$ cat config.mk
export PLATFORM = ihp-sg13g2
export DESIGN_NAME = comparator
export DESIGN_NICKNAME = d
export VERILOG_FILES = /design/src/rtl/comparator.sv
export SDC_FILE = /design/constraint.sdc
export NUM_CORES = 1
export LEC_CHECK = 0
export BUFFER_PORTS_ARGS = -buffer_cell sg13g2_buf_4
export CAP_MARGIN = 20
export CORE_AREA = 20 20 83 86
export DETAILED_ROUTE_END_ITERATION = 8
export DIE_AREA = 0 0 103 106
export PLACE_DENSITY = 0.3
export SETUP_SLACK_MARGIN = 0.5
export SYNTH_ARGS = -nofsm -noshare
export SYNTH_HDL_FRONTEND = slang
export SYNTH_SLANG_ARGS = --single-unit
$ cat constraint.sdc
create_clock -name clk -period 1.21 [get_ports clk]
set_clock_uncertainty 0.05 [all_clocks]
set_input_delay 0.1815 -clock clk [delete_from_list [all_inputs] [get_ports clk]]
set_output_delay 0.1815 -clock clk [all_outputs]
set_load 0.02 [all_outputs]
$ cat src/rtl/comparator.sv
// Registered 2-bit unsigned magnitude comparator with one-hot X (A>B), Y (A==B), Z (A<B).
// Optional saturating equality counter eq_cnt is built only when COMPARATOR_STATS_EN is defined.
module comparator #(
    parameter int CNT_W = 8
) (
    input  logic             clk,
    input  logic             rst_n,
    input  logic             A1,
    input  logic             A0,
    input  logic             B1,
    input  logic             B0,
    output logic             X,
    output logic             Y,
    output logic             Z
`ifdef COMPARATOR_STATS_EN
    ,
    output logic [CNT_W-1:0] eq_cnt
`endif
);

    if (CNT_W < 1 || CNT_W > 32) begin : g_bad_cnt_w
        $error("comparator: CNT_W must be in 1..32");
    end

    logic [1:0] a_vec;
    logic [1:0] b_vec;
    logic [1:0] bit_gt;
    logic [1:0] bit_eq;
    logic       gt_next;
    logic       eq_next;
    logic       lt_next;

    assign a_vec = {A1, A0};
    assign b_vec = {B1, B0};

    for (genvar gi = 0; gi < 2; gi++) begin : g_bit
        assign bit_gt[gi] = a_vec[gi] & ~b_vec[gi];
        assign bit_eq[gi] = ~(a_vec[gi] ^ b_vec[gi]);
    end

    // MSB decides unless the MSBs match, then the LSB decides.
    always_comb begin
        gt_next = bit_gt[1] | (bit_eq[1] & bit_gt[0]);
        eq_next = &bit_eq;
        lt_next = ~gt_next & ~eq_next;
    end

    always_ff @(posedge clk or negedge rst_n) begin
        if (!rst_n) begin
            X <= 1'b0;
            Y <= 1'b0;
            Z <= 1'b0;
        end else begin
            X <= gt_next;
            Y <= eq_next;
            Z <= lt_next;
        end
    end

`ifdef COMPARATOR_STATS_EN
    // Counts on the same edge that loads Y, holding at all-ones instead of wrapping.
    always_ff @(posedge clk or negedge rst_n) begin
        if (!rst_n) begin
            eq_cnt <= '0;
        end else if (eq_next && (eq_cnt != {CNT_W{1'b1}})) begin
            eq_cnt <= eq_cnt + CNT_W'(1);
        end
    end
`endif

endmodule

==> metrics, run 1 <==
PortBufs 8; Initial Util 0.0668; pwr dens 658 nW/um^2; Hold WC Path Type in -> async; Int Pwr 215 uW; Die Ht 106 um; Multi-input gate area 105 um^2; status completed; Mean Syn Cell Area 21.0 um^2; antenna cells 0; total gr overflow 0; CP Launch Type flop; Critical Path Max Stage Delay 0.18 ns; row count 16; crit-path cells buf_4; Tcrit/Tclk final 0.529; Clock Pin Slew Worst Setup and Hold Paths 0.03 ns; CTS resizes 0; via count 115; ratio of cells with drive above 1 in the final layout 0.583; fillcell total 301; vias in the first global route 135; first-pass GRT wire length 885 um; total power 264 uW; total CTS buffers 3; most frequent cells in the layout buf_4, dfrbpq_1, buf_2; wire per inst 27.1 um; Routability Congestion 0.515; most common library cell in the layout ignoring fill and taps buf_4; Final Net Count 31; Yosys reg bits 3; Max-slew headroom 0.967; Synth cell types 7; Syn Std Cell Area 252 um^2; synthesis warning total 1; CTS H-Tree Depth 1; count of final hold-check violations 0; CP Class reg -> out; die area 10,900 um^2; slowest library cell on the worst path dfrbpq_1; CTS Sinks 3; DRT antenna net count 0; NetSw 48.5 uW; final setup vio count 0; Worst Path Required 0.98 ns; RSZ-0062 raised after global routing false; Seq pwr share 0.543; Die X-Extent 103 um; Crit Path Max Fanout 1; GRT Total Usage 0.0101; initial antenna violation count 0; Comb pwr share 0.143; Lkg Pwr 210 nW; CTS root buf buf_2; CP bufs+invs 1; CP delay by family, top flip-flops; Iteration-0 DRC Markers 3; post-synthesis sequential area ratio 0.583; worst slew pin tran 0.0815 ns; cts hold-fix bufs 0; area grow syn2layout 59.0%; total wire length 650 um; max-fanout violation count 0; largest net degree at the start of global routing 4; maximum VDD drop 0.00169 V; CTS tree done; CP Capture Type output pin; WP data arrival 0.41 ns; Sum Neg Setup Slack 0 ns; clock buffer depth 2; max_cap viols 0; crit path time final 0.640 ns; storage element area 147 um^2; setup bufs post-CTS 0; Post-Syn Instances 12; io pins 9; core area 3770 um^2; Via density 4.79; clock share of power 0.314; syn_nets 18; tap cells 0; sw frac 0.184; Detailed Routing Iterations Pass 1 2; drt drc 0; Max Clk Rate 1.56 GHz; fin. max-slew vios 0
## state kept, by name, indices dropped and copies added, names as in the netlist
name  count
X         1
Z         1
Y         1
## per-stage QoR
step           hold WS (ns)  instance area [um^2]  std cells  setup slack, ns  utilization
5_1_grt               0.169                   401         24            0.549        0.106
4_1_cts               0.176                   401         24            0.565        0.106
2_1_floorplan         0.229                   252         12            0.650            -
6_report              0.177                   401         24            0.570        0.106
3_5_place_dp          0.318                   368         20            0.564       0.0976
3_3_place_gp          0.314                   368         20            0.566       0.0976
## worst paths after layout
check                       from  to  slack, ns  cells after the start
max in group asynchronous  rst_n   Z       0.91                      1
worst max-delay path           Y   Y       0.57                      1
min in group clk              A0   X       0.19                      3
worst min-delay path       rst_n   X       0.18                      1
## power by group through the flow
stage / combinational, mW / clock (mW) / sequential, mW
after floorplan: 0.0107 / 0 / 0.149
final: 0.0377 / 0.0829 / 0.143
after CTS: 0.0382 / 0.0853 / 0.143
after detailed placement: 0.0380 / 0 / 0.144
after global routing: 0.0401 / 0.0919 / 0.144
after global placement: 0.0372 / 0 / 0.144
## cells by family after synthesis
logic type / after synthesis / synth area share
AO/OA/AOI/OAI: 2 / 0.0863
AND/OR/NAND/NOR: 7 / 0.331
flip-flops: 3 / 0.583
## synth_stat cells (all sizes together)
cell / count / area share
a21o: 1 / 0.050
o21ai: 1 / 0.036
nor2b: 4 / 0.17
nor4: 1 / 0.086
nand2b: 2 / 0.072
dfrbpq: 3 / 0.58
## layer usage
| metal | routed length [um] | vias to the layer above | GRT usage |
|---|---|---|---|
| Metal1 | - | 66 | - |
| Metal2 | 214 | 49 | 0.0166 |
| Metal3 | 436 | 0 | 0.0227 |
| Metal4 | 0 | 0 | 0 |
| Metal5 | 0 | - | 0 |
## cell type report
| cell class | instances | share of cell area |
|---|---|---|
| clock inverter | 1 | 0.0136 |
| multi-input combinational | 9 | 0.262 |
| timing repair buffer | 8 | 0.290 |
| sequential | 3 | 0.367 |
| clock buffer | 3 | 0.0679 |
Power figures use the tool's default switching activity.
==> run 2: changes to the inputs <==
clock period = 0.8 ns   (was 1.21 ns; I/O delays follow)
==> run 2 against run 1 <==
Compared with the run above:
- count of clock-buffer cells in the layout unchanged
- power up 61%
- global-route usage up 0.13 points
- via count up 10%
- sequential share of layout area down 4.5 points
- sequential cell count unchanged
==> metrics, run 2 (same netlist as run 1, synthesis figures left out) <==
status completed; antenna cells 0 (unchanged); Regs by FF count X (1), Y (1), Z (1); Tcrit/Tclk final 0.708; drt drc 0 (unchanged); largest net degree at the start of global routing 4 (unchanged); Hold WC Path Type in -> async; vias in the first global route 150 (+11%); io pins 9 (unchanged); Die Ht 106 um (unchanged); fillcell total 287 (-4.7%); CP Launch Type flop; WL Metal4 0 um (unchanged); CP Capture Type output pin; CTS tree done; Initial Util 0.0668 (unchanged); Final Net Count 31 (unchanged); count of final hold-check violations 0 (unchanged); Critical Path Max Stage Delay 0.18 ns (about the same); Lkg Pwr 210 nW (about the same); via count 127 (+10%); total CTS buffers 3 (unchanged); Detailed Routing Iterations Pass 1 2 (unchanged); maximum VDD drop 0.00580 V (+240%); final setup vio count 0 (unchanged); setup bufs post-CTS 0 (unchanged); Max Clk Rate 1.76 GHz; Via density 5.29 (+10%); Crit Path Max Fanout 1 (unchanged); slowest library cell on the worst path dfrbpq_2; wire per inst 28.8 um (+6.3%); DRT antenna net count 0 (unchanged); Routability Congestion 0.525 (+1.9%); total gr overflow 0 (unchanged); max-fanout violation count 0 (unchanged); CP Class reg -> out; Max-slew headroom 0.964 (-0.00332); Clock Pin Slew Worst Setup and Hold Paths 0.03 ns (about the same); crit-path cells buf_8; most frequent cells in the layout buf_8, dfrbpq_2, buf_2, buf_4; CTS Sinks 3 (unchanged); crit path time final 0.567 ns; area grow syn2layout 87.8%; ratio of cells with drive above 1 in the final layout 0.708 (+0.125); core area 3770 um^2 (unchanged); WP data arrival 0.40 ns (about the same); Multi-input gate area 105 um^2 (unchanged); PortBufs 8 (unchanged); tap cells 0 (unchanged); clock buffer depth 2 (unchanged); Iteration-0 DRC Markers 2 (-1); row count 16 (unchanged); CP bufs+invs 1 (unchanged); CTS root buf buf_2; Die X-Extent 103 um (unchanged); die area 10,900 um^2 (unchanged); top sig layer Metal3; total wire length 691 um (+6.3%); final non-filler cell area 474 um^2 (+18%); initial antenna violation count 0 (unchanged); max_cap viols 0 (unchanged); most common library cell in the layout ignoring fill and taps buf_8; CP delay by family, top flip-flops; RSZ-0062 raised after global routing true; CTS H-Tree Depth 1 (unchanged); worst slew pin tran 0.0898 ns (+0.00832 ns); Metal3 WL 475 um (+8.9%); storage element area 152 um^2 (+3.7%); fin. max-slew vios 0 (unchanged); first-pass GRT wire length 1.04 mm (+17%); Worst Path Required 0.63 ns (-0.35 ns); GRT Total Usage 0.0114 (+0.00125); pwr dens 898 nW/um^2 (+36%); Metal2 Wirelength 215 um (+0.47%); Sum Neg Setup Slack 0 ns (unchanged); placed cell area 374 um^2 (+1.5%)
run 2: cell count changes in the layout (fill, tap and decap cells not counted):
| cell | delta |
|---|---|
| buf_8 | +4 |
| buf_4 | -5 |
| dfrbpq_1 | -3 |
| dfrbpq_2 | +3 |
| buf_16 | +1 |
run 2: layout make-up:
type / count / share of cell area
timing repair buffer: 8 / 0.387
sequential: 3 / 0.322
multi-input combinational: 9 / 0.222
clock buffer: 3 / 0.0575
clock inverter: 1 / 0.0115
run 2: power by group:
part	internal [mW]	total (mW)	switching, mW
Sequential	0.219	0.223	0.00437
Clock	0.0768	0.125	0.0481
Combinational	0.0543	0.0770	0.0227
run 2: final timing paths:
| check | depth (start not counted) | from | end | slack [ns] |
|---|---|---|---|---|
| max | 1 | Z | Z | 0.23 |
| min | 1 | rst_n | Z | 0.12 |
| max in group asynchronous | 1 | rst_n | X | 0.56 |
| min in group clk | 3 | A0 | X | 0.13 |
run 2: stage by stage:
step	setup WS (ns)	util	instances	hold WS, ns	total power [mW]
4_1_cts	0.222	0.125	24	0.110	0.433
3_5_place_dp	0.226	0.0990	20	0.256	0.281
6_report	0.233	0.125	24	0.116	0.425
5_1_grt	0.205	0.125	24	0.102	0.446
3_3_place_gp	0.225	0.0990	20	0.252	0.279
2_1_floorplan	0.308	-	12	0.167	0.246
run 2: routing by layer:
layer | GRT usage | up-vias
Metal5 | 0 | -
Metal4 | 0 | 0
Metal3 | 0.0280 | 0
Metal2 | 0.0152 | 61
Metal1 | - | 66
run 2: repair_timing:
item / 4_1_cts / 5_1_grt
endpoints found under the hold margin: 0 / 0
pin swaps: 1 / 2
hold buffers: 0 / 0
resized for setup: 6 / 0
setup endpoints to repair: 6 / 6
==> run 3: changes to the inputs <==
ABC_AREA = 1   (was default)
==> run 3 against run 2 <==
Compared with the run above:
- count of clock-buffer cells in the layout unchanged
- combinational power increased by 27%
- maximum frequency increased by 0.46%
- routed wire length decreased by 3.9%
- first-iteration DRC count increased by 100%
- critical path type unchanged
- critical endpoint is now Y
- largest power group unchanged
- highest routed layer unchanged
==> metrics, run 3 <==
Hold WC Path Type in -> async; io pins 9 (unchanged); area grow syn2layout 102%; Post-Syn Instances 18 (+6); CTS tree done; total gr overflow 0 (unchanged); Initial Util 0.0769 (+0.0101); total CTS buffers 3 (unchanged); Lkg Pwr 206 nW (-1.9%); worst slew pin tran 0.0712 ns (-0.0186 ns); crit-path cells buf_8; Die Ht 106 um (unchanged); CTS Sinks 3 (unchanged); non-filler instance count after layout 30 (+25%); Via density 4.23 (-20%); die area 10,900 um^2 (unchanged); vias in the first global route 148 (-1.3%); CTS root buf buf_2; Yosys top cell by area dfrbpq_1; maximum VDD drop 0.00145 V (-75%); Max-slew headroom 0.972 (+0.00742); crit path time final 0.564 ns (-0.00261 ns); half-perimeter wire length after placement 552 um; Main synth FF type dfrbpq_1; Synth cell types 6 (-1); Syn Std Cell Area 290 um^2 (+15%); initial antenna violation count 0 (unchanged); count of final hold-check violations 0 (unchanged); clock buffer depth 2 (unchanged); fillcell total 282 (-1.7%); drt drc 0 (unchanged); Die X-Extent 103 um (unchanged); wire per inst 22.1 um (-23%); most numerous cell in the Yosys netlist nand2_2; most common library cell in the layout ignoring fill and taps nand2_2; post-synth top area share 0.506 (-0.0765); Critical Path Max Stage Delay 0.18 ns (about the same); WP data arrival 0.39 ns (about the same); Clock Pin Slew Worst Setup and Hold Paths 0.03 ns (about the same); pwr dens 761 nW/um^2 (-15%); cts hold-fix bufs 0 (unchanged); Sum Neg Setup Slack 0 ns (unchanged); CP Class reg -> out; Max Clk Rate 1.77 GHz (+0.46%); CP Capture Type output pin; row count 16 (unchanged); Worst Path Required 0.63 ns (about the same); total wire length 664 um (-3.9%); ratio of cells with drive above 1 in the final layout 0.967 (+0.258); CP Launch Type flop; Tcrit/Tclk final 0.705 (-0.00327); antenna cells 0 (unchanged); CP delay by family, top flip-flops; status completed; Iteration-0 DRC Markers 4 (+2); GRT Total Usage 0.00944 (-0.00193); slowest library cell on the worst path dfrbpq_2; setup bufs post-CTS 0 (unchanged); Crit Path Max Fanout 1 (unchanged); synth top area cells dfrbpq_1, nand2_2, a21oi_2, inv_2, inv_1; Routability Congestion 0.505 (-3.8%); most frequent cells in the layout nand2_2, buf_8, dfrbpq_2, buf_2; via count 127 (unchanged); CTS H-Tree Depth 1 (unchanged); max-fanout violation count 0 (unchanged); Final Net Count 37 (+19%); CP bufs+invs 1 (unchanged); final setup vio count 0 (unchanged); Yosys reg bits 3 (unchanged); Mean Syn Cell Area 16.1 um^2 (-23%); post-synthesis sequential area ratio 0.506 (-0.0765); RSZ-0062 raised after global routing true; Regs by FF count X (1), Y (1), Z (1); tap cells 0 (unchanged); max_cap viols 0 (unchanged); core area 3770 um^2 (unchanged); CP startpoint Y; final core occ 0.155 (+0.0298); synth cell count leaders nand2_2, dfrbpq_1, inv_1, inv_2, a21oi_2; first-pass GRT wire length 943 um (-9.0%); Detailed Routing Iterations Pass 1 2 (unchanged); DRT antenna net count 0 (unchanged); PortBufs 8 (unchanged); synthesis warning total 1 (unchanged); fin. max-slew vios 0 (unchanged); syn_nets 24 (+6); largest net degree at the start of global routing 4 (unchanged); placed cells 26 (+30%)
==> run 3: path summary, 6_finish.rpt <==
path,end,slack [ns],cells past startpoint
setup / recovery,Y,0.24,1
hold / removal,X,0.11,1
max in group asynchronous,Z,0.57,1
min in group clk,Z,0.12,3
==> run 3: metal layers <==
metal   GRT usage  routed length (um)  vias to the layer above
Metal4          0                   0                        0
Metal1          -                   -                       78
Metal5          0                   0                        -
Metal3     0.0178                 375                        0
Metal2     0.0202                 289                       49
==> run 3: layout make-up <==
cell class,instances,area (um^2),area share
sequential,3,152,0.260
multi-input combinational,9,105,0.180
clock inverter,1,5.44,0.00929
clock buffer,3,27.2,0.0464
inverter,6,72.6,0.124
timing repair buffer,8,223,0.381
==> run 3: logic make-up (layout without fill, tap and decap cells) <==
kind of cell	Yosys count	count (layout)	synth area share
AOI/OAI and AO/OA	2	2	0.100
buffers and inverters	6	18	0.131
DFF	3	3	0.506
and+or+nand+nor	7	7	0.263
==> run 3: repair_timing <==
action / 4_1_cts / 5_1_grt
setup endpoints to repair: 6 / 6
resized for setup: 9 / 3
endpoints found under the hold margin: 0 / 0
pin swaps: 5 / 4
==> run 3: report_power, final <==
part | internal [mW] | switching [mW]
registers | 0.220 | 0.00432
logic | 0.0636 | 0.0339
clock network | 0.0768 | 0.0478
==> run 3: through the flow <==
stage | hold WS, ns | power (mW) | worst slack, ns | cell area, um^2
floorplan | 0.167 | 0.251 | 0.365 | 321
global placement | 0.253 | 0.290 | 0.256 | 437
detailed placement | 0.254 | 0.291 | 0.251 | 437
CTS | 0.113 | 0.444 | 0.228 | 552
global route | 0.109 | 0.465 | 0.216 | 586
finish | 0.115 | 0.446 | 0.236 | 586
